This design was run with modified .lib files in place of the original ASAP7 PDK's. Gate delays, capacitances and power were changed (see the excerpt below), so these are not the results of the original ASAP7. The PDK's .lef, .gds and wire RC files are unchanged.

--- src/rtl/hazard_track_unit.sv ---
// hazard_track_unit: ID-stage hazard detection and forwarding control.
// Keeps a registered shadow of the EX and MEM stages (rd, op class, store rs2). From that shadow
// and the current ID instruction it produces three things:
//   - operand forwarding selects for ID,
//   - store-data forwarding at EX,
//   - load-use stall and taken-redirect flush controls.
// Two free-running event counters support performance debug.
module hazard_track_unit #(
  parameter int unsigned CNT_W = 32
) (
  input  logic             clk,
  input  logic             rst,
  input  logic [4:0]       rs1_ID,
  input  logic [4:0]       rs2_ID,
  input  logic [4:0]       rd_ID,
  input  logic             rs1use_ID,
  input  logic             rs2use_ID,
  input  logic [1:0]       hazard_optype_ID,
  input  logic             Branch_ID,
  output logic [1:0]       forward_ctrl_A,
  output logic [1:0]       forward_ctrl_B,
  output logic             forward_ctrl_ls,
  output logic             PC_EN_IF,
  output logic             reg_FD_EN,
  output logic             reg_FD_flush,
  output logic             reg_DE_flush,
  output logic [CNT_W-1:0] stall_cnt,
  output logic [CNT_W-1:0] flush_cnt
);

  // Operation classes carried down the pipeline shadow.
  localparam logic [1:0] OpNone  = 2'b00;
  localparam logic [1:0] OpAlu   = 2'b01;
  localparam logic [1:0] OpLoad  = 2'b10;
  localparam logic [1:0] OpStore = 2'b11;

  // Operand source encoding for the ID-stage muxes.
  localparam logic [1:0] FwdRf     = 2'b00;
  localparam logic [1:0] FwdExAlu  = 2'b01;
  localparam logic [1:0] FwdMemAlu = 2'b10;
  localparam logic [1:0] FwdMemLd  = 2'b11;

  localparam logic [CNT_W-1:0] CntOne = CNT_W'(1);

  // EX and MEM stage shadow.
  logic [4:0]       r_ex_rd;
  logic [1:0]       r_ex_op;
  logic [4:0]       r_ex_rs2;
  logic [4:0]       r_mem_rd;
  logic [1:0]       r_mem_op;
  logic [CNT_W-1:0] r_stall_cnt;
  logic [CNT_W-1:0] r_flush_cnt;

  // Match terms; x0 never matches and only register-writing ops qualify.
  logic       w_ex_writes;
  logic       w_mem_writes;
  logic       w_rs1_ex_hit;
  logic       w_rs2_ex_hit;
  logic       w_rs1_mem_hit;
  logic       w_rs2_mem_hit;
  logic       w_rs1_en;
  logic       w_rs2_en;
  logic       w_load_stall;
  logic       w_redirect;
  logic [1:0] w_fwd_a;
  logic [1:0] w_fwd_b;
  logic       w_fwd_ls;

  // Newest-first forwarding priority. An EX load match returns regfile: the operand is
  // either covered by the load-use stall or, for store data, forwarded later at EX.
  function automatic logic [1:0] sel_src(input logic       en,
                                         input logic       ex_hit,
                                         input logic [1:0] ex_op,
                                         input logic       mem_hit,
                                         input logic [1:0] mem_op);
    logic [1:0] src;
    src = FwdRf;
    if (en) begin
      if (ex_hit) begin
        src = (ex_op == OpAlu) ? FwdExAlu : FwdRf;
      end else if (mem_hit) begin
        src = (mem_op == OpAlu) ? FwdMemAlu : FwdMemLd;
      end
    end
    return src;
  endfunction

  // Hazard detection and forwarding selects from ID inputs and the stage shadow.
  always_comb begin
    w_ex_writes   = (r_ex_op == OpAlu) || (r_ex_op == OpLoad);
    w_mem_writes  = (r_mem_op == OpAlu) || (r_mem_op == OpLoad);

    w_rs1_ex_hit  = (rs1_ID != 5'd0) && (rs1_ID == r_ex_rd) && w_ex_writes;
    w_rs2_ex_hit  = (rs2_ID != 5'd0) && (rs2_ID == r_ex_rd) && w_ex_writes;
    w_rs1_mem_hit = (rs1_ID != 5'd0) && (rs1_ID == r_mem_rd) && w_mem_writes;
    w_rs2_mem_hit = (rs2_ID != 5'd0) && (rs2_ID == r_mem_rd) && w_mem_writes;

    w_rs1_en      = rs1use_ID;
    // Store data still needs a forwarded value even though it is not an ALU operand.
    w_rs2_en      = rs2use_ID || (hazard_optype_ID == OpStore);

    // Only true operand uses stall; store data from a load is caught by forward_ctrl_ls.
    w_load_stall  = (r_ex_op == OpLoad) &&
                    ((rs1use_ID && w_rs1_ex_hit) || (rs2use_ID && w_rs2_ex_hit));

    w_redirect    = Branch_ID && !w_load_stall;

    w_fwd_a       = sel_src(w_rs1_en, w_rs1_ex_hit, r_ex_op, w_rs1_mem_hit, r_mem_op);
    w_fwd_b       = sel_src(w_rs2_en, w_rs2_ex_hit, r_ex_op, w_rs2_mem_hit, r_mem_op);

    w_fwd_ls      = (r_ex_op == OpStore) && (r_mem_op == OpLoad) &&
                    (r_ex_rs2 != 5'd0) && (r_ex_rs2 == r_mem_rd);
  end

  // Output drive; reset forces a benign free-running pipeline.
  always_comb begin
    forward_ctrl_A  = FwdRf;
    forward_ctrl_B  = FwdRf;
    forward_ctrl_ls = 1'b0;
    PC_EN_IF        = 1'b1;
    reg_FD_EN       = 1'b1;
    reg_FD_flush    = 1'b0;
    reg_DE_flush    = 1'b0;
    if (!rst) begin
      forward_ctrl_A  = w_fwd_a;
      forward_ctrl_B  = w_fwd_b;
      forward_ctrl_ls = w_fwd_ls;
      if (w_load_stall) begin
        // Hold IF and ID, bubble into EX; any redirect waits until the stall clears.
        PC_EN_IF     = 1'b0;
        reg_FD_EN    = 1'b0;
        reg_DE_flush = 1'b1;
      end else if (Branch_ID) begin
        reg_FD_flush = 1'b1;
      end
    end
  end

  // Advance the stage shadow; a stall injects an empty op into EX.
  always_ff @(posedge clk) begin
    if (rst) begin
      r_ex_rd  <= 5'd0;
      r_ex_op  <= OpNone;
      r_ex_rs2 <= 5'd0;
      r_mem_rd <= 5'd0;
      r_mem_op <= OpNone;
    end else begin
      r_mem_rd <= r_ex_rd;
      r_mem_op <= r_ex_op;
      if (w_load_stall) begin
        r_ex_rd  <= 5'd0;
        r_ex_op  <= OpNone;
        r_ex_rs2 <= 5'd0;
      end else begin
        r_ex_rd  <= rd_ID;
        r_ex_op  <= hazard_optype_ID;
        r_ex_rs2 <= rs2_ID;
      end
    end
  end

  // Event counters, wrapping naturally at their width.
  always_ff @(posedge clk) begin
    if (rst) begin
      r_stall_cnt <= '0;
      r_flush_cnt <= '0;
    end else begin
      if (w_load_stall) begin
        r_stall_cnt <= r_stall_cnt + CntOne;
      end
      if (w_redirect) begin
        r_flush_cnt <= r_flush_cnt + CntOne;
      end
    end
  end

  assign stall_cnt = r_stall_cnt;
  assign flush_cnt = r_flush_cnt;

endmodule

--- config.mk ---
export PLATFORM = asap7
export DESIGN_NAME = hazard_track_unit
export DESIGN_NICKNAME = d
export VERILOG_FILES = /design/src/rtl/hazard_track_unit.sv
export SDC_FILE = /design/constraint.sdc
export NUM_CORES = 1
export LEC_CHECK = 0
export BC_NLDM_LIB_FILES = /design/modified/asap7sc7p5t_AO_RVT_FF_nldm_211120.lib /design/modified/asap7sc7p5t_INVBUF_RVT_FF_nldm_220122.lib /design/modified/asap7sc7p5t_OA_RVT_FF_nldm_211120.lib /design/modified/asap7sc7p5t_SIMPLE_RVT_FF_nldm_211120.lib /design/modified/asap7sc7p5t_SEQ_RVT_FF_nldm_220123.lib
export BUFFER_PORTS_ARGS = -buffer_cell BUFx2_ASAP7_75t_R
export CAP_MARGIN = 20
export CORE_MARGIN = 2.5
export CORE_UTILIZATION = 50
export CORNER = BC
export DETAILED_ROUTE_END_ITERATION = 8
export GPL_TIMING_DRIVEN = 0
export PLACE_DENSITY = 0.8
export SYNTH_ARGS = -nofsm -noshare
export SYNTH_HDL_FRONTEND = slang
export SYNTH_SLANG_ARGS = --single-unit
--- constraint.sdc ---
# times in ps, capacitances in fF
create_clock -name clk -period 370 [get_ports clk]
set_input_delay 37 -clock clk [delete_from_list [all_inputs] [get_ports clk]]
set_output_delay 37 -clock clk [all_outputs]
set_load 10 [all_outputs]
--- asap7_excerpts/config.mk ---
# Excerpt of asap7/config.mk
# A value set with ?= is a default, which the design's own settings replace.
export DONT_USE_CELLS          = *x1p*_ASAP7* *xp*_ASAP7*
export DONT_USE_CELLS          += SDF* ICG*
export IO_PLACER_H             ?= M4
export IO_PLACER_V             ?= M5
export MIN_ROUTING_LAYER       ?= M2
export MIN_CLK_ROUTING_LAYER   ?= M4
export MAX_ROUTING_LAYER       ?= M7
--- asap7_excerpts/tech.lef ---
# Excerpt of asap7/lef/asap7_tech_1x_201209.lef
LAYER M2
  TYPE ROUTING ;
  DIRECTION HORIZONTAL ;
  WIDTH 0.018 ;
  PITCH 0.045 0.036 ;
END M2
LAYER M3
  TYPE ROUTING ;
  DIRECTION VERTICAL ;
  PITCH 0.036 ;
  WIDTH 0.018 ;
END M3
LAYER M4
  TYPE ROUTING ;
  DIRECTION HORIZONTAL ;
  PITCH 0.048 ;
  WIDTH 0.024 ;
END M4
LAYER M5
  TYPE ROUTING ;
  DIRECTION VERTICAL ;
  PITCH 0.048 ;
  WIDTH 0.024 ;
END M5
LAYER M6
  TYPE ROUTING ;
  DIRECTION HORIZONTAL ;
  PITCH 0.064 ;
  WIDTH 0.032 ;
END M6
LAYER M7
  TYPE ROUTING ;
  DIRECTION VERTICAL ;
  PITCH 0.064 ;
  WIDTH 0.032 ;
  TYPE ROUTING ;
  DIRECTION VERTICAL ;
END M7
# Excerpt of asap7/lef/asap7sc7p5t_28_R_1x_220121a.lef
SITE asap7sc7p5t
  CLASS CORE ;
  SIZE 0.054 BY 0.270 ;
END asap7sc7p5t
--- asap7_excerpts/setRC.tcl ---
# Excerpt of asap7/setRC.tcl
# kohm/um and fF/um, for estimates until the routed wires are extracted.
set_layer_rc -layer M2 -resistance 4.62311E-02 -capacitance 1.84542E-01
set_layer_rc -layer M3 -resistance 3.63251E-02 -capacitance 1.53955E-01
set_layer_rc -layer M4 -resistance 2.03083E-02 -capacitance 1.89434E-01
set_layer_rc -layer M5 -resistance 1.93005E-02 -capacitance 1.71593E-01
set_layer_rc -layer M6 -resistance 1.18619E-02 -capacitance 1.76146E-01
set_layer_rc -layer M7 -resistance 1.25311E-02 -capacitance 1.47030E-01
set_wire_rc -signal -resistance 3.23151E-02 -capacitance 1.73323E-01
set_wire_rc -clock -resistance 5.13971E-02 -capacitance 1.44549E-01
--- asap7_excerpts/modified/cells.lib ---
/* modified .lib (not the original values) */
/* An excerpt, not the whole library; the values are the modified ones that the flow read. It holds,
   for a selection of cell families, the type with the most instances after synthesis (run 1). It
   also covers part of the worst setup path after synthesis (run 1). Delay tables are given for some
   arcs of that path, cut to the rows and columns near its slews and loads. Further tables are
   examples, with their first few index points only. All files have the units and conditions of the
   first. Other cells, attributes and tables are omitted. */
/* /design/modified/asap7sc7p5t_AO_RVT_FF_nldm_211120.lib (modified) */
library (asap7sc7p5t_AO_RVT_FF_nldm_211120) {
  delay_model : table_lookup;
  capacitive_load_unit (1,ff);
  leakage_power_unit : "1pW";
  time_unit : "1ps";
  voltage_unit : "1V";
  nom_voltage : 0.77;
  lu_table_template (delay_template_7x7_x1) {
    variable_1 : input_net_transition;
    variable_2 : total_output_net_capacitance;
  }
  cell (AO21x1_ASAP7_75t_R) {
    area : 0.08748;
    leakage_power () {
      value : 76.274;
    }
    pin (Y) {
      direction : output;
      function : "(A1 * A2) + (B)";
      max_capacitance : 46.08;
      timing () {
        related_pin : "A1";
        timing_sense : positive_unate;
        timing_type : combinational;
        cell_rise (delay_template_7x7_x1) {
          index_1 ("5, 10, 20");
          index_2 ("0.72, 1.44");
          values ( \
            "7.26024, 8.5996", \
            "7.7772, 9.11875", \
            "8.63312, 9.9992" \
          );
        }
      }
    }
    pin (A1) {
      direction : input;
      capacitance : 0.539407;
      rise_capacitance : 0.539407;
      fall_capacitance : 0.532089;
    }
    pin (A2) {
      direction : input;
      capacitance : 0.551731;
      rise_capacitance : 0.551731;
      fall_capacitance : 0.551581;
    }
    pin (B) {
      direction : input;
      capacitance : 0.551983;
      rise_capacitance : 0.545332;
      fall_capacitance : 0.551983;
    }
  }
}
/* /design/modified/asap7sc7p5t_INVBUF_RVT_FF_nldm_220122.lib (modified) */
library (asap7sc7p5t_INVBUF_RVT_FF_nldm_211120) {
  lu_table_template (delay_template_7x7_x1) {
    variable_1 : input_net_transition;
    variable_2 : total_output_net_capacitance;
  }
  cell (BUFx2_ASAP7_75t_R) {
    area : 0.0729;
    leakage_power () {
      value : 53.9267;
    }
    pin (Y) {
      direction : output;
      function : "A";
      max_capacitance : 92.16;
      timing () {
        related_pin : "A";
        timing_sense : positive_unate;
        timing_type : combinational;
        cell_rise (delay_template_7x7_x1) {
          index_1 ("20, 40, 80");
          index_2 ("5.76, 11.52, 23.04");
          values ( \
            "17.62, 23.4382, 34.8843", \
            "20.468, 26.3417, 37.7928", \
            "24.2281, 30.0583, 41.5791" \
          );
        }
      }
    }
    pin (A) {
      direction : input;
      capacitance : 0.455863;
      rise_capacitance : 0.455863;
      fall_capacitance : 0.455598;
    }
  }
  cell (INVx1_ASAP7_75t_R) {
    area : 0.04374;
    leakage_power () {
      value : 37.8348;
    }
    pin (Y) {
      direction : output;
      function : "!A";
      max_capacitance : 46.08;
      timing () {
        related_pin : "A";
        timing_sense : negative_unate;
        timing_type : combinational;
        cell_rise (delay_template_7x7_x1) {
          index_1 ("5, 10, 20, 40");
          index_2 ("5.76, 11.52, 23.04");
          values ( \
            "16.6489, 30.2499, 57.4288", \
            "18.169, 31.7426, 58.8431", \
            "21.3101, 34.8405, 61.8779", \
            "27.5477, 41.2926, 68.4381" \
          );
        }
      }
    }
    pin (A) {
      direction : input;
      capacitance : 0.74525;
      rise_capacitance : 0.745209;
      fall_capacitance : 0.74525;
    }
  }
}
/* /design/modified/asap7sc7p5t_OA_RVT_FF_nldm_211120.lib (modified) */
library (asap7sc7p5t_OA_RVT_FF_nldm_211120) {
  lu_table_template (delay_template_7x7_x1) {
    variable_1 : input_net_transition;
    variable_2 : total_output_net_capacitance;
  }
  cell (OAI21x1_ASAP7_75t_R) {
    area : 0.11664;
    leakage_power () {
      value : 102.564;
    }
    pin (Y) {
      direction : output;
      function : "(!A1 * !A2) + (!B)";
      max_capacitance : 46.08;
      timing () {
        related_pin : "A1";
        timing_sense : negative_unate;
        timing_type : combinational;
        cell_rise (delay_template_7x7_x1) {
          index_1 ("5, 10, 20");
          index_2 ("0.72, 1.44, 2.88");
          values ( \
            "6.93793, 8.68144, 12.0548", \
            "8.30786, 10.024, 13.4077", \
            "10.5941, 12.7168, 16.3413" \
          );
        }
      }
    }
    pin (A1) {
      direction : input;
      capacitance : 1.02854;
      rise_capacitance : 1.02854;
      fall_capacitance : 1.01668;
    }
    pin (A2) {
      direction : input;
      capacitance : 0.895504;
      rise_capacitance : 0.894416;
      fall_capacitance : 0.895504;
    }
    pin (B) {
      direction : input;
      capacitance : 1.14448;
      rise_capacitance : 1.14396;
      fall_capacitance : 1.14448;
    }
  }
}
/* /design/modified/asap7sc7p5t_SIMPLE_RVT_FF_nldm_211120.lib (modified) */
library (asap7sc7p5t_SIMPLE_RVT_FF_nldm_250407) {
  lu_table_template (delay_template_7x7) {
    variable_1 : input_net_transition;
    variable_2 : total_output_net_capacitance;
  }
  power_lut_template (power_template_7x7) {
    variable_1 : input_transition_time;
    variable_2 : total_output_net_capacitance;
  }
  cell (AND2x2_ASAP7_75t_R) {
    area : 0.08748;
    pin (Y) {
      direction : output;
      function : "(A * B)";
      max_capacitance : 92.16;
      timing () {
        related_pin : "B";
        timing_sense : positive_unate;
        timing_type : combinational;
        cell_fall (delay_template_7x7) {
          index_1 ("5, 10");
          index_2 ("2.88, 5.76, 11.52");
          values ( \
            "7.76285, 9.59664, 12.9359", \
            "8.55115, 10.3866, 13.735" \
          );
        }
      }
    }
    pin (A) {
      direction : input;
      capacitance : 0.51463;
      rise_capacitance : 0.51463;
      fall_capacitance : 0.504355;
    }
    pin (B) {
      direction : input;
      capacitance : 0.52508;
      rise_capacitance : 0.524286;
      fall_capacitance : 0.52508;
    }
  }
  cell (AND3x1_ASAP7_75t_R) {
    area : 0.08748;
    cell_leakage_power : 59.3237;
    leakage_power () {
      value : 59.3237;
    }
    pin (Y) {
      direction : output;
      function : "(A * B * C)";
      max_capacitance : 46.08;
      internal_power () {
        related_pin : "C";
        rise_power (power_template_7x7) {
          index_1 ("5, 10, 20");
          index_2 ("0.72, 1.44, 2.88");
          values ( \
            "0.459899, 0.472388, 0.487459", \
            "0.446338, 0.458692, 0.47381", \
            "0.433756, 0.441838, 0.455305" \
          );
        }
      }
    }
    pin (A) {
      direction : input;
      capacitance : 0.594523;
      rise_capacitance : 0.593704;
      fall_capacitance : 0.594523;
    }
    pin (B) {
      direction : input;
      capacitance : 0.557327;
      rise_capacitance : 0.557327;
      fall_capacitance : 0.547161;
    }
    pin (C) {
      direction : input;
      capacitance : 0.587329;
      rise_capacitance : 0.587329;
      fall_capacitance : 0.576465;
    }
  }
  cell (NAND2x1_ASAP7_75t_R) {
    area : 0.08748;
    cell_leakage_power : 41.623;
    leakage_power () {
      value : 41.623;
    }
    pin (Y) {
      direction : output;
      function : "(!A) + (!B)";
      max_capacitance : 46.08;
      timing () {
        related_pin : "A";
        timing_sense : negative_unate;
        timing_type : combinational;
        cell_rise (delay_template_7x7) {
          index_1 ("5, 10");
          index_2 ("0.72, 1.44");
          values ( \
            "5.19581, 6.53732", \
            "6.29397, 7.64349" \
          );
        }
      }
    }
    pin (A) {
      direction : input;
      capacitance : 1.06819;
      rise_capacitance : 1.06819;
      fall_capacitance : 1.03486;
    }
    pin (B) {
      direction : input;
      capacitance : 1.06974;
      rise_capacitance : 1.06815;
      fall_capacitance : 1.06974;
    }
  }
  cell (NOR2x1_ASAP7_75t_R) {
    area : 0.08748;
    cell_leakage_power : 36.6983;
    leakage_power () {
      value : 36.6983;
    }
    pin (Y) {
      direction : output;
      function : "(!A * !B)";
      max_capacitance : 46.08;
      timing () {
        related_pin : "A";
        timing_sense : negative_unate;
        timing_type : combinational;
        cell_rise (delay_template_7x7) {
          index_1 ("5, 10");
          index_2 ("0.72, 1.44");
          values ( \
            "3.91273, 5.00209", \
            "4.61554, 5.73967" \
          );
        }
      }
    }
    pin (A) {
      direction : input;
      capacitance : 0.904235;
      rise_capacitance : 0.873783;
      fall_capacitance : 0.904235;
    }
    pin (B) {
      direction : input;
      capacitance : 0.916478;
      rise_capacitance : 0.916478;
      fall_capacitance : 0.914851;
    }
  }
  cell (OR3x1_ASAP7_75t_R) {
    area : 0.08748;
    cell_leakage_power : 39.3156;
    leakage_power () {
      value : 39.3156;
    }
    pin (Y) {
      direction : output;
      function : "(A) + (B) + (C)";
      max_capacitance : 46.08;
      internal_power () {
        related_pin : "C";
        rise_power (power_template_7x7) {
          index_1 ("5, 10");
          index_2 ("0.72, 1.44, 2.88");
          values ( \
            "0.392804, 0.405659, 0.416209", \
            "0.383026, 0.393247, 0.405354" \
          );
        }
      }
    }
    pin (A) {
      direction : input;
      capacitance : 0.719065;
      rise_capacitance : 0.719065;
      fall_capacitance : 0.717714;
    }
    pin (B) {
      direction : input;
      capacitance : 0.674506;
      rise_capacitance : 0.661606;
      fall_capacitance : 0.674506;
    }
    pin (C) {
      direction : input;
      capacitance : 0.710895;
      rise_capacitance : 0.696479;
      fall_capacitance : 0.710895;
    }
  }
  cell (OR5x1_ASAP7_75t_R) {
    area : 0.11664;
    pin (Y) {
      direction : output;
      function : "(A) + (B) + (C) + (D) + (E)";
      max_capacitance : 46.08;
      timing () {
        related_pin : "E";
        timing_sense : positive_unate;
        timing_type : combinational;
        cell_fall (delay_template_7x7) {
          index_1 ("5, 10");
          index_2 ("0.72, 1.44");
          values ( \
            "27.7273, 30.5214", \
            "28.4626, 31.2498" \
          );
        }
      }
    }
    pin (A) {
      direction : input;
      capacitance : 0.624074;
      rise_capacitance : 0.624074;
      fall_capacitance : 0.62198;
    }
    pin (B) {
      direction : input;
      capacitance : 0.574726;
      rise_capacitance : 0.562192;
      fall_capacitance : 0.574726;
    }
    pin (C) {
      direction : input;
      capacitance : 0.572521;
      rise_capacitance : 0.55938;
      fall_capacitance : 0.572521;
    }
    pin (D) {
      direction : input;
      capacitance : 0.572968;
      rise_capacitance : 0.558806;
      fall_capacitance : 0.572968;
    }
    pin (E) {
      direction : input;
      capacitance : 0.617814;
      rise_capacitance : 0.602749;
      fall_capacitance : 0.617814;
    }
  }
  cell (XOR2x2_ASAP7_75t_R) {
    area : 0.16038;
    cell_leakage_power : 190.841;
    leakage_power () {
      value : 190.841;
    }
    pin (Y) {
      direction : output;
      function : "(A * !B) + (!A * B)";
      max_capacitance : 92.16;
      timing () {
        related_pin : "A";
        timing_sense : non_unate;
        timing_type : combinational;
        cell_rise (delay_template_7x7) {
          index_1 ("5, 10");
          index_2 ("1.44, 2.88");
          values ( \
            "19.7156, 21.9221", \
            "20.9679, 23.178" \
          );
        }
      }
    }
    pin (A) {
      direction : input;
      capacitance : 1.06553;
      rise_capacitance : 0.983029;
      fall_capacitance : 1.06553;
    }
    pin (B) {
      direction : input;
      capacitance : 1.15746;
      rise_capacitance : 1.15746;
      fall_capacitance : 1.15046;
    }
  }
}
/* /design/modified/asap7sc7p5t_SEQ_RVT_FF_nldm_220123.lib (modified) */
library (asap7sc7p5t_SEQ_RVT_FF_nldm_220123) {
  lu_table_template (delay_template_7x7) {
    variable_1 : input_net_transition;
    variable_2 : total_output_net_capacitance;
  }
  power_lut_template (passive_power_template_7x1) {
    variable_1 : input_transition_time;
  }
  cell (DFFHQNx1_ASAP7_75t_R) {
    area : 0.2916;
    leakage_power () {
      value : 153.712;
    }
    pin (QN) {
      direction : output;
      function : "IQN";
      max_capacitance : 46.08;
      timing () {
        related_pin : "CLK";
        timing_sense : non_unate;
        timing_type : rising_edge;
        cell_rise (delay_template_7x7) {
          index_1 ("5, 10");
          index_2 ("0.72, 1.44");
          values ( \
            "26.6664, 29.2981", \
            "27.909, 30.5092" \
          );
        }
      }
    }
    pin (CLK) {
      direction : input;
      capacitance : 0.433268;
      rise_capacitance : 0.429483;
      fall_capacitance : 0.433268;
      internal_power () {
        when : "(!D * !QN)";
        fall_power (passive_power_template_7x1) {
          index_1 ("5, 10, 20");
          values ( \
            "0.722639, 0.716806, 0.711614" \
          );
        }
      }
    }
    pin (D) {
      direction : input;
      capacitance : 0.51572;
      rise_capacitance : 0.51572;
      fall_capacitance : 0.513982;
    }
    ff (IQN,IQNN) {
      clocked_on : "CLK";
      next_state : "!D";
    }
  }
}
(results with the modified .lib)
Yosys cells after proc, flatten, opt, wreduce, memory -nomap -nowiden. Index checks and enable logic that the tools add are counted.

Flip-flop bits (word level): 83. Input port bits: 22. Output and inout bits: 73. Word-level logic and storage cells: 62.

$add $sub $neg: 2. Equality and inequality tests: 11. Multiplexer cells: 18. Reduce and logical (&&, ||, !) cells: 24.

Operator list (number): 32-bit by 1-bit adder with 32-bit output (second input constant) (2); 5-bit equality test (5); 2-bit 2-to-1 mux (8); 1-bit logical AND (15); 5-bit nonzero test (3); 1-bit 2-to-1 mux (10); 2-bit equality test (second input constant) (4); 2-bit by 1-bit equality test with 1-bit output (second input constant) (2); 1-bit logical OR (4); 2-bit OR reduction (1); 1-bit zero test (1).

Logic depth before layout (Yosys ltp). Gate-level depths: netlist (run 1).

Depth after elaboration: 8. Mapped depth: 8. Mapped depth without buffers: 6.

Worst setup path before layout (run 1). Ideal clock, no wire load.

Kind: input to output. Start point: input port rs1_ID[0]. End point: output port reg_FD_EN. Arrival: 165.9 ps. Required time: 333.0 ps. Slack: 167.1 ps. Cell stages on the path: 7. Path buffers: 1. Cells stage by stage: OR5x1 > AND4x1 > AND3x1 > OR2x2 > AND2x2 > INVx1 > BUFx2.

Cells in the longest elaborated chain, start to end: 8. Elaborated cells on any way between the ends: 9.

Ends and longest elaborated chain: start: declaration (line 13) `input logic [4:0] rs1_ID,`; 5-bit equality test or 5-bit nonzero test (tied branches) (line 93) `w_rs1_ex_hit = (rs1_ID != 5'd0) && (rs1_ID == r_ex_rd) && w_ex_writes;`; 1-bit logical AND * (2 in a row) (line 93); 1-bit logical AND * (line 104) `((rs1use_ID && w_rs1_ex_hit) || (rs2use_ID && w_rs2_ex_hit));`; 1-bit logical OR * (line 104); 1-bit logical AND * (line 103) `w_load_stall = (r_ex_op == OpLoad) &&`; 1-bit 2-to-1 mux * (2 in a row); end: declaration (line 24) `output logic reg_FD_EN,`.

Mark *: on every way between the ends. The rest lies on a longest branch, timed or not.

Worst setup path in the final report (run 1).
Start point: register r_ex_op[0]. End point: output port reg_FD_flush.

Cells in the longest elaborated chain, start to end: 8. Elaborated cells on any way between the ends: 11.

Ends and longest elaborated chain: start: declaration (line 47) `logic [1:0] r_ex_op;`; start signal: assignment (line 143) `r_ex_op <= OpNone;`; start signal: assignment (line 152) `r_ex_op <= OpNone;`; start signal: assignment (line 156) `r_ex_op <= hazard_optype_ID;`; 2-bit by 1-bit equality test with 1-bit output or 2-bit equality test (tied branches) (line 90, 103); 1-bit logical OR (line 90) `w_ex_writes = (r_ex_op == OpAlu) || (r_ex_op == OpLoad);`; 1-bit logical AND (on tied branches) (line 93, 94); 1-bit logical AND (line 104); 1-bit logical OR (line 104); 1-bit logical AND * (line 103); 1-bit 2-to-1 mux * (line 128) `if (w_load_stall) begin`; 1-bit 2-to-1 mux * (line 124) `if (!rst) begin`; end: declaration (line 25) `output logic reg_FD_flush,`.

Marks and branches as above.

Cells and area after synthesis (run 1), for the excerpt's cell types.
Cells by type: DFFHQNx1 (number 83, area 24.203 um2); INVx1 (number 83, area 3.630 um2); AND3x1 (number 49, area 4.287 um2); BUFx2 (number 44, area 3.208 um2); OR3x1 (number 42, area 3.674 um2); NOR2x1 (number 29, area 2.537 um2); OAI21x1 (number 28, area 3.266 um2); XOR2x2 (number 22, area 3.528 um2); AO21x1 (number 21, area 1.837 um2); OR5x1 (number 14, area 1.633 um2); AND2x2 (number 10, area 0.875 um2); NAND2x1 (number 8, area 0.700 um2); other types (17) (number 123, area 14.930 um2); total (number 556, area 68.307 um2).

Cell delays on the worst setup path before layout (run 1). Ideal clock, no wire load.

Kind: input to output. Input arrival: 37.0 ps.

Arc by arc: OR5x1 (timing arc E to Y, transitions fall to fall, slew at the input 0.0 ps, fanout 2, load 1.09 fF, cell delay 28.4 ps); AND4x1 (timing arc D to Y, transitions fall to fall, slew at the input 11.8 ps, fanout 2, load 1.85 fF, cell delay 8.3 ps); AND3x1 (timing arc C to Y, transitions fall to fall, slew at the input 5.6 ps, fanout 5, load 3.38 fF, cell delay 8.8 ps); OR2x2 (timing arc A to Y, transitions fall to fall, slew at the input 8.9 ps, fanout 1, load 0.53 fF, cell delay 14.1 ps); AND2x2 (timing arc B to Y, transitions fall to fall, slew at the input 5.1 ps, fanout 2, load 10.75 fF, cell delay 12.5 ps); INVx1 (timing arc A to Y, transitions fall to rise, slew at the input 14.2 ps, fanout 2, load 10.46 fF, cell delay 30.5 ps); BUFx2 (timing arc A to Y, transitions rise to rise, slew at the input 57.3 ps, fanout 1, load 10.00 fF, cell delay 26.4 ps).

Arrival: 165.9 ps. Required time: 333.0 ps. Slack: 167.1 ps.

(results with the modified .lib)
==> results of run 1 <==
-- cell usage after synthesis --
cell and n:
BUFx2 44, OR2x2 16, INVx1 83, AO31x2 6, NAND3x1 4, OA211x2 15
AND3x1 49, OA21x2 6, OR3x2 2, AOI211x1 1, OR5x1 14, NOR2x1 29
OAI21x1 28, AO21x1 21, NOR3x1 3, XOR2x2 22, AOI221x1 2, BUFx6f 2
OR4x1 24, BUFx3 2, OA31x2 2, DFFHQNx1 83, AND4x1 16, XNOR2x2 7
AND2x2 10, AND5x1 4, NAND2x1 8, AOI21x1 11, OR3x1 42
-- state kept, by name, indices dropped and copies added (netlist names) --
signal     flops
r_ex_rd        5
r_mem_rd       5
r_ex_rs2       5
flush_cnt     32
stall_cnt     32
r_mem_op       2
r_ex_op        2
-- metal layers --
layer | GRT usage (%) | part of all wire (%) | vias to the layer above
M1 | - | - | 2102
M2 | 14.77 | 37 | 2896
M3 | 13.24 | 47 | 345
M4 | 3.206 | 12 | 66
M5 | 2.396 | 4.3 | 0
M6 | 0 | 0 | 0
M7 | 0 | 0 | -
-- placed cells by master, fill, tap and decap left out, types with 3 or more instances in the layout --
cell      synthesis  routed
OAI21x1          28      28
BUFx2            44     137
AND3x1           49      49
BUFx4             0       9
OR4x1            24      24
XNOR2x2           7       7
OA21x2            6       6
AO21x1           21      21
AO31x2            6       6
NOR2x1           29      29
AND2x2           10      10
OA211x2          15      15
AOI21x1          11      11
NOR3x1            3       3
NAND2x1           8       8
AND4x1           16      16
NAND3x1           4       4
OR3x1            42      42
OR5x1            14      14
XOR2x2           22      22
OR2x2            16      16
DFFHQNx1         83      83
AND5x1            4       4
INVx1            83      83
-- worst min path at each step --
| stage | slack, ps | start | end |
|---|---|---|---|
| final | 6 | rd_ID[4] | r_ex_rd[4]$_SDFF_PP0_ |
| after CTS | 5 | rd_ID[4] | r_ex_rd[4]$_SDFF_PP0_ |
| after global placement | 28 | flush_cnt[7]$_SDFFE_PP0P_ | flush_cnt[7]$_SDFFE_PP0P_ |
| after global routing | 2 | rd_ID[4] | r_ex_rd[4]$_SDFF_PP0_ |
| after floorplan | 27 | flush_cnt[7]$_SDFFE_PP0P_ | flush_cnt[7]$_SDFFE_PP0P_ |
| after detailed placement | 29 | flush_cnt[7]$_SDFFE_PP0P_ | flush_cnt[7]$_SDFFE_PP0P_ |
-- power breakdown --
| part | switching [uW] | internal, uW |
|---|---|---|
| Sequential | 5.63 | 339 |
| Clock | 110 | 103 |
| Combinational | 28.5 | 38.3 |
| Total | 145 | 480 |
-- worst register-to-register path, stage delays in order (launching register included) --
cell      delay, ps
DFFHQNx1         37
OR5x1            40
OR4x1            32
BUFx6f           14
OR4x1            33
OR2x2            20
OR3x1            19
AOI21x1           5
-- through the flow --
| stage | area (sq um) | hold slack, ps | setup slack (ps) | power [uW] |
|---|---|---|---|---|
| after detailed placement | 77.54 | 28.77 | 157.0 | 421.9 |
| after global placement | 77.54 | 28.23 | 156.9 | 421.2 |
| after floorplan | 68.31 | 26.99 | 167.1 | 406.3 |
| after CTS | 79.05 | 4.745 | 138.1 | 627.2 |
| final | 79.05 | 5.778 | 137.9 | 624.7 |
| after global routing | 79.05 | 2.230 | 130.7 | 638.3 |
-- cells by family (layout without fill, tap and decap cells) --
group / count (synthesis) / after routing / share of synthesized area, %
buffers and inverters: 131 / 240 / 10.69
flip-flops: 83 / 83 / 35.43
AND/OR/NAND/NOR: 221 / 221 / 30.72
AO/OA/AOI/OAI: 92 / 92 / 16.35
XOR/XNOR: 29 / 29 / 6.809
-- cell type report --
class | instances | area share (%)
Buffer | 48 | 4.648
Clock buffer | 11 | 1.457
Clock inverter | 5 | 0.4611
Inverter | 83 | 4.592
Multi-Input combinational cell | 342 | 46.55
Sequential cell | 83 | 30.62
Tap cell | 84 | 3.098
Timing Repair Buffer | 93 | 8.576
==> run summary, run 1 <==
Finished Layout Cells = 749
H-tree depth = 3
Die area = 278.5 sq um
CP arrival = 195 ps
Worst vdd ir = 2.951 mV
Post-CTS Setup Repair Bufs = 0
Fill count = 692
Routed len/inst = 2.134 um
GRT Overall Usage = 6.888%
Cell row count = 42
Post-cts resize count = 0
CP Buf/Inv Count = 3
CTS tree = done
Crit path largest cell delay = 39 ps
Initial Util = 51.88%
Max cap viols = 0
R2r worst-path depth = 7
Seq/Total Area, Yosys = 35.43%
Total area of sequential cells = 24.20 sq um
M4 wire length = 189 um
RSZ-0062 raised after global routing = false
Chip Width = 16.69 um
Setup violations, final = 0
Setup slack, reg-to-reg = 165 ps
Cell family contributing the most delay on the critical path = buffers and inverters
Startpoint Class = flip-flop
Cell breakdown of the critical path = XOR2x2 -> AND4x1 -> NAND3x1 -> AND2x2 -> BUFx2 -> BUFx2 -> AND3x1 -> BUFx2
Worst r2r dst = stall_cnt[22]$_SDFFE_PP0P_
WS Path Type = flip-flop to output port
DRT iter0 DRCs = 111
Share of cells above drive strength 1 = 36.54%
Hold depth = 2
Clock sink total = 83
Syn_area_per_cell = 0.1229 sq um
Fin crit period = 232.1 ps
Hpwl dp = 1268 um
CP Max Fanout = 10
CTS Root Cell = BUFx4
DRC = 0
ANT cells = 0
Global-route wire length before repair = 2482 um
Clk_skew = 2.338 ps
Final WL = 1598 um
Multi-input gate area = 36.80 sq um
Hold Path Class = input pin to flip-flop
Final hold viol count = 0
Outcome = finished clean
CTS Buf Count = 9
Seq cells post-synth = 83
Synth area leaders = DFFHQNx1 35%, AND3x1 6.3%, OR3x1 5.4%, INVx1 5.3%, XOR2x2 5.2%
CTS hold repair buffers = 0
Critical-path top delay cell = DFFHQNx1
Largest net degree at the start of global routing = 15
Drt first pass iters = 4
Area grow syn2layout = 15.73%
Final worst path period share = 62.73%
Cell Area, Synth = 68.31 sq um
Vias per cell = 7.222
Vias in the first global route = 4867
Setup TNS Final = 0 ps
Buffers on Ports = 93
Mapped Cells = 556
Synth area leader = DFFHQNx1
Crit path from = r_ex_op[0]$_SDFF_PP0_
Slew @ Worst Pin = 37.91 ps
Max Fclk = 4.308 GHz
Worst-Skew Late Latency = 35 ps
CP most frequent cell = BUFx2
R2R Path Start = stall_cnt[3]$_SDFFE_PP0P_
Total congestion overflow = 0
Max clock buf depth = 2
Yosys warns = 1
Slew Limit Fails = 0
DRT antenna net count = 0
Die Ht = 16.69 um
Worst-path clk slew = 13 ps
Slew HR = 88.15%
Netlist cell types = 29
Yosys top cell area share = 35.43%
Routed via count = 5409
Dpl cells = 733
DR WL M3 = 745 um
CP Data Required Time = 333 ps
Post-Syn Nets = 578
Power per cell area = 7903 mW/mm^2
Placer Congestion = 0.5477
Final core utilization = 60.04%
Core outline area = 131.7 sq um
Pleak = 0.04549 uW
Worst path depth = 8
Nets = 682
Num ports = 95
Routed M2 length = 594 um
Critical path capture point type = output port
CP Capture Point = reg_FD_flush
Note: power is estimated with default switching activity, not from simulation.
==> inputs of run 2 (changes only) <==
--- a/config.mk
+++ b/config.mk
@@ -5,6 +5,7 @@
 export SDC_FILE = /design/constraint.sdc
 export NUM_CORES = 1
 export LEC_CHECK = 0
+export ABC_AREA = 1
 export BC_NLDM_LIB_FILES = /design/modified/asap7sc7p5t_AO_RVT_FF_nldm_211120.lib /design/modified/asap7sc7p5t_INVBUF_RVT_FF_nldm_220122.lib /design/modified/asap7sc7p5t_OA_RVT_FF_nldm_211120.lib /design/modified/asap7sc7p5t_SIMPLE_RVT_FF_nldm_211120.lib /design/modified/asap7sc7p5t_SEQ_RVT_FF_nldm_220123.lib
 export BUFFER_PORTS_ARGS = -buffer_cell BUFx2_ASAP7_75t_R
 export CAP_MARGIN = 20
@@ -13,7 +14,7 @@
 export CORNER = BC
 export DETAILED_ROUTE_END_ITERATION = 8
 export GPL_TIMING_DRIVEN = 0
-export PLACE_DENSITY = 0.8
+export PLACE_DENSITY = 0.81
 export SYNTH_ARGS = -nofsm -noshare
 export SYNTH_HDL_FRONTEND = slang
 export SYNTH_SLANG_ARGS = --single-unit
==> constraint.sdc (replaced) <==
# times in ps, capacitances in fF
create_clock -name clk -period 210 [get_ports clk]
set_input_delay 21 -clock clk [delete_from_list [all_inputs] [get_ports clk]]
set_output_delay 21 -clock clk [all_outputs]
set_load 10 [all_outputs]
(results with the modified .lib)
==> run 2 against run 1 <==
  * Clock-buffer cell count fell by 2
  * Critical path depth rose by 4
  * Sequential power rose by 76%
==> run summary, run 2 <==
Combinational power share = 14.5%
Clk_skew = 3.291 ps
RSZ-0062 raised after global routing = false
Buffers on Ports = 90
Max clock buf depth = 2
CP Max Fanout = 9
Netlist cell types = 30
Final WL = 1780 um
CTS Buf Count = 9
Cell Area, Synth = 84.39 sq um
Critical path capture point type = output port
Post-Syn Nets = 731
Commonest cells after routing, fill and taps aside = 132 x BUFx2, 89 x NAND2x1, 87 x NOR2x1, 83 x DFFHQNx1, 81 x INVx1
CP Data Required Time = 189 ps
Routed via count = 6069
Seq/Total Area, Yosys = 28.68%
Global-route wire length before repair = 2810 um
Cell row count = 47
GRT Overall Usage = 6.713%
Yosys warns = 1
Outcome = finished clean
Commonest cells in the netlist = 89 x NAND2x1, 87 x NOR2x1, 83 x DFFHQNx1
Mapped Cells = 709
Commonest non-fill, non-tap cell in the layout = BUFx2
Seq cells post-synth = 83
FFs w/ async S/R, synth = 0%
Power per cell area = 11890 mW/mm^2
Final worst path period share = 94.59%
Hold Path Class = input pin to flip-flop
DRT iter0 DRCs = 121
Max Fclk = 5.034 GHz
Total congestion overflow = 0
Die area = 323.7 sq um
Net Sw Power = 305.1 uW
Vias per cell = 6.519
Startpoint Class = flip-flop
Max cap viols = 0
WS Path Type = flip-flop to output port
DRC = 0
Vias in the first global route = 5669
Fin crit period = 198.6 ps
Area grow syn2layout = 14.75%
Share of cells above drive strength 1 = 32.38%
CP arrival = 178 ps
CTS tree = done
Routed len/inst = 1.912 um
ANT cells = 0
Synth area leaders = DFFHQNx1 29%, NAND2x1 9.2%, NOR2x1 9.0%, AOI21x1 9.0%, XOR2x2 7.8%
Placer Congestion = 0.5412
Hpwl dp = 1431 um
Pleak = 0.05484 uW
Count leader, synth = NAND2x1
Slew @ Worst Pin = 37.62 ps
Nets = 854
Slew Limit Fails = 0
Clock share of power = 32.7%
Num ports = 95
Worst-Skew Late Latency = 36 ps
Sw Share = 26.49%
Post-route setup slack = 11.36 ps
Drt first pass iters = 3
Setup violations, final = 0
Slew HR = 88.24%
Syn_area_per_cell = 0.1190 sq um
Worst vdd ir = 3.822 mV
Die Ht = 17.99 um
Seq pwr share = 52.7%
DRT antenna net count = 0
Initial Util = 51.53%
Chip Width = 17.99 um
Internal power = 846.7 uW
Yosys top cell area share = 28.68%
H-tree depth = 3
Final hold viol count = 0
Setup TNS Final = 0 ps
Primary FF master, synth = DFFHQNx1
Place WS = 40.12 ps
Largest net degree at the start of global routing = 17
Core outline area = 163.8 sq um
Worst-path clk slew = 17 ps
CTS Root Cell = BUFx4
Synth area leader = DFFHQNx1
Clock sink total = 83
-- run 2: cells by family (layout without fill, tap and decap cells) --
logic type / after synthesis / after routing / share of synthesized area (%)
AOI/OAI and AO/OA: 130 / 130 / 18.09
xor gates and xnor gates: 42 / 42 / 7.982
DFF: 83 / 83 / 28.68
and+or+nand+nor: 334 / 334 / 37.04
buffers and inverters: 120 / 248 / 8.207
-- run 2: metal layers --
layer	vias up	GRT usage, %	wire length (um)
M6	0	0	0
M3	256	14.10	886
M5	0	1.824	57
M1	2524	-	-
M4	72	2.609	159
M2	3217	13.89	676
M7	-	0	0
-- run 2: what timing repair did --
action / CTS / global route
endpoints found under the setup margin: 0 / 2
resized for setup: 0 / 1
hold buffers: 21 / 0
endpoints found under the hold margin: 13 / 0
setup buffers: 0 / 2
-- run 2: worst paths after layout --
check | startpoint | end | slack [ps] | cells after the start
worst max-delay path | r_ex_op[1]$_SDFF_PP0_ | reg_FD_EN | 11 | 12
worst min-delay path | rst | r_mem_op[0]$_SDFF_PP0_ | 2 | 3
worst max register to register | r_ex_op[1]$_SDFF_PP0_ | flush_cnt[17]$_SDFFE_PP0P_ | 57 | 12
worst min register to register | r_ex_rd[0]$_SDFF_PP0_ | r_mem_rd[0]$_SDFF_PP0_ | 28 | 1
-- run 2: power groups by stage --
stage	Sequential (uW)	Clock (uW)	Combinational, uW
finish	607	377	168
global route	608	399	175
CTS	608	379	167
detailed placement	627	0	157
global placement	627	0	156
floorplan	626	0	129
-- run 2: through the flow --
step / cells / util [%] / instance area [sq um] / total power, uW / hold WS (ps)
floorplan: 709 / - / 84.39 / 755.5 / 19.06
global placement: 893 / 57.21 / 93.69 / 783.5 / 27.21
detailed placement: 893 / 57.21 / 93.69 / 784.1 / 27.24
CTS: 930 / 59.07 / 96.74 / 1154 / 0.02869
global route: 931 / 59.13 / 96.84 / 1181 / 0.2145
finish: 931 / 59.13 / 96.84 / 1152 / 1.986
-- run 2: worst max-delay path, stage by stage (launching register included) --
cell      delay (ps)
DFFHQNx1          33
INVx1             10
NOR2x1             7
NOR2x1             7
NOR2x1             6
NAND2x1            7
NOR3x1             5
NOR2x1             6
NOR2x2            10
AND2x2            10
INVx1              8
BUFx2             10
BUFx2             18
-- run 2: cell type report --
class,instances,area [sq um]
Buffer,34,3.033
Clock buffer,9,0.9185
Clock inverter,7,0.5978
Fill cell,923,66.94
Inverter,85,3.805
Multi-Input combinational cell,506,53.26
Sequential cell,83,24.20
Tap cell,94,2.741
Timing Repair Buffer,113,8.281
==> inputs of run 3 (changes only) <==
--- a/config.mk
+++ b/config.mk
@@ -5,7 +5,6 @@
 export SDC_FILE = /design/constraint.sdc
 export NUM_CORES = 1
 export LEC_CHECK = 0
-export ABC_AREA = 1
 export BC_NLDM_LIB_FILES = /design/modified/asap7sc7p5t_AO_RVT_FF_nldm_211120.lib /design/modified/asap7sc7p5t_INVBUF_RVT_FF_nldm_220122.lib /design/modified/asap7sc7p5t_OA_RVT_FF_nldm_211120.lib /design/modified/asap7sc7p5t_SIMPLE_RVT_FF_nldm_211120.lib /design/modified/asap7sc7p5t_SEQ_RVT_FF_nldm_220123.lib
 export BUFFER_PORTS_ARGS = -buffer_cell BUFx2_ASAP7_75t_R
 export CAP_MARGIN = 20
@@ -14,7 +13,7 @@
 export CORNER = BC
 export DETAILED_ROUTE_END_ITERATION = 8
 export GPL_TIMING_DRIVEN = 0
-export PLACE_DENSITY = 0.81
+export PLACE_DENSITY = 0.83
 export SYNTH_ARGS = -nofsm -noshare
 export SYNTH_HDL_FRONTEND = slang
 export SYNTH_SLANG_ARGS = --single-unit
(results with the modified .lib)
==> run 3 against run 2 <==
  * Cell count down 18%
  * Combinational power decreased by 23%
  * Maximum frequency decreased by 2.8%
  * Setup slack worse by 5.6 ps
  * Clock skew is 1.1 ps lower
  * First-iteration DRC count increased by 12%
  * Register-to-register slack got worse by 51 ps
  * Routed wire length shrank 6.5%
  * Die area shrank 14%
==> run summary, run 3 (same netlist as run 1, synthesis figures left out) <==
Outcome = finished clean
Drt first pass iters = 4
GR peak layer = M2
Clock sink total = 83
M4 Track Usage GR = 3.179%
Final worst path period share = 97.27%
Max clock buf depth = 2
Final WL = 1665 um
Post-CTS Setup Repair Bufs = 0
Routed len/inst = 2.168 um
Fin crit period = 204.3 ps
WS Path Type = flip-flop to flip-flop
RSZ-0062 raised after global routing = false
DRT antenna net count = 0
Power Total = 1100 uW
Nets = 701
DRC = 0
DRT iter0 DRCs = 135
CP Max Fanout = 10
Final hold viol count = 0
CP arrival = 232 ps
Commonest non-fill, non-tap cell in the layout = BUFx2
Slew HR = 88.75%
Chip Width = 16.69 um
Commonest cells after routing, fill and taps aside = 156 x BUFx2, 83 x INVx1, 81 x DFFHQNx1, 49 x AND3x1, 42 x OR3x1
Placer Congestion = 0.5519
Slew Limit Fails = 0
CP Data Required Time = 238 ps
Slew @ Worst Pin = 35.99 ps
Share of cells above drive strength 1 = 38.60%
ANT cells = 0
Power per cell area = 13680 mW/mm^2
GR Util M2 = 14.96%
Setup violations, final = 0
CTS Root Cell = BUFx4
Die area = 278.5 sq um
Core outline area = 131.7 sq um
Global-route wire length before repair = 2627 um
GRT Overall Usage = 7.222%
Area grow syn2layout = 17.70%
Max cap viols = 0
Global Route M3 Usage = 14.47%
Place WS = 3.736 ps
CTS Buf Count = 9
Finished Layout Cells = 768
Clk_skew = 2.233 ps
Fill count = 684
Initial Util = 51.88%
Vias per cell = 7.103
Die Ht = 16.69 um
Hold Path Class = input pin to flip-flop
Worst vdd ir = 4.541 mV
Critical path capture point type = flip-flop
Pleak = 0.04597 uW
Cell row count = 42
Total congestion overflow = 0
Startpoint Class = flip-flop
H-tree depth = 3
Largest net degree at the start of global routing = 20
Max Fclk = 4.895 GHz
Post-route setup slack = 5.729 ps
Dpl cells = 733
Routed via count = 5455
CTS tree = done
Setup TNS Final = 0 ps
Vias in the first global route = 5192
Hpwl dp = 1293 um
Num ports = 95
Worst-Skew Late Latency = 35 ps
Worst-path clk slew = 14 ps
Buffers on Ports = 93
-- run 3: cell types whose count changed in the layout (fill, tap and decap cells not counted), sizes merged, moves of 10 or more --
cell / delta
NAND2: -81
NOR2: -60
AOI21: -54
OR3: +44
AND2: -43
OR4: +24
XOR2: -19
OR2: +15
BUF: +14
OA211: +14
OR5: +14
OAI21: -13
AND3: -10
-- run 3: repair_timing --
item | 4_1_cts | 5_1_grt
resized for setup | 1 | 1
hold endpoints to repair | 13 | 0
setup endpoints to repair | 1 | 1
hold buffers | 21 | 0
-- run 3: power by group --
part	total [uW]	internal, uW	switching [uW]
logic	129	76.1	52.4
registers	607	597	9.94
clock network	364	168	197
-- run 3: final timing paths --
check / to / from / slack (ps) / cells after the start
hold reg to reg: flush_cnt[7]$_SDFFE_PP0P_ / flush_cnt[7]$_SDFFE_PP0P_ / 29 / 1
setup / recovery: stall_cnt[22]$_SDFFE_PP0P_ / stall_cnt[3]$_SDFFE_PP0P_ / 6 / 7
setup reg to reg: stall_cnt[22]$_SDFFE_PP0P_ / stall_cnt[3]$_SDFFE_PP0P_ / 6 / 7
hold / removal: r_ex_rs2[0]$_SDFF_PP0_ / rs2_ID[0] / 3 / 3
-- run 3: area by class of cell --
type | count | area, sq um | area share [%]
Multi-Input combinational cell | 342 | 36.80 | 45.77
Sequential cell | 83 | 24.23 | 30.14
Timing Repair Buffer | 114 | 8.311 | 10.34
Inverter | 83 | 3.630 | 4.516
Buffer | 46 | 3.528 | 4.389
Tap cell | 84 | 2.449 | 3.047
Clock buffer | 10 | 1.035 | 1.288
Clock inverter | 6 | 0.4082 | 0.5078
-- run 3: metrics by stage --
| step | utilization [%] | hold slack (ps) | area, sq um |
|---|---|---|---|
| 2_1_floorplan | - | 17.28 | 68.31 |
| 3_5_place_dp | 58.89 | 26.56 | 77.54 |
| 5_1_grt | 61.06 | 0.3873 | 80.39 |
| 4_1_cts | 61.11 | 1.537 | 80.45 |
| 6_report | 61.06 | 2.823 | 80.39 |
| 3_3_place_gp | 58.89 | 26.36 | 77.54 |
-- run 3: worst max-delay path, cell delays in order, from the launching register on --
cell and delay (ps):
DFFHQNx1 37, OR5x1 40, OR4x1 31, BUFx6f 14, OR4x1 32, OR2x2 20
OR3x1 19, AOI21x1 5
-- run 3: routing by layer --
layer / wire length, um / share of wire [%] / up-vias
M2: 577 / 35 / 2894
M4: 212 / 13 / 69
M6: 0 / 0 / 0
M5: 71 / 4.3 / 0
M1: - / - / 2140
M3: 804 / 48 / 352
M7: 0 / 0 / -
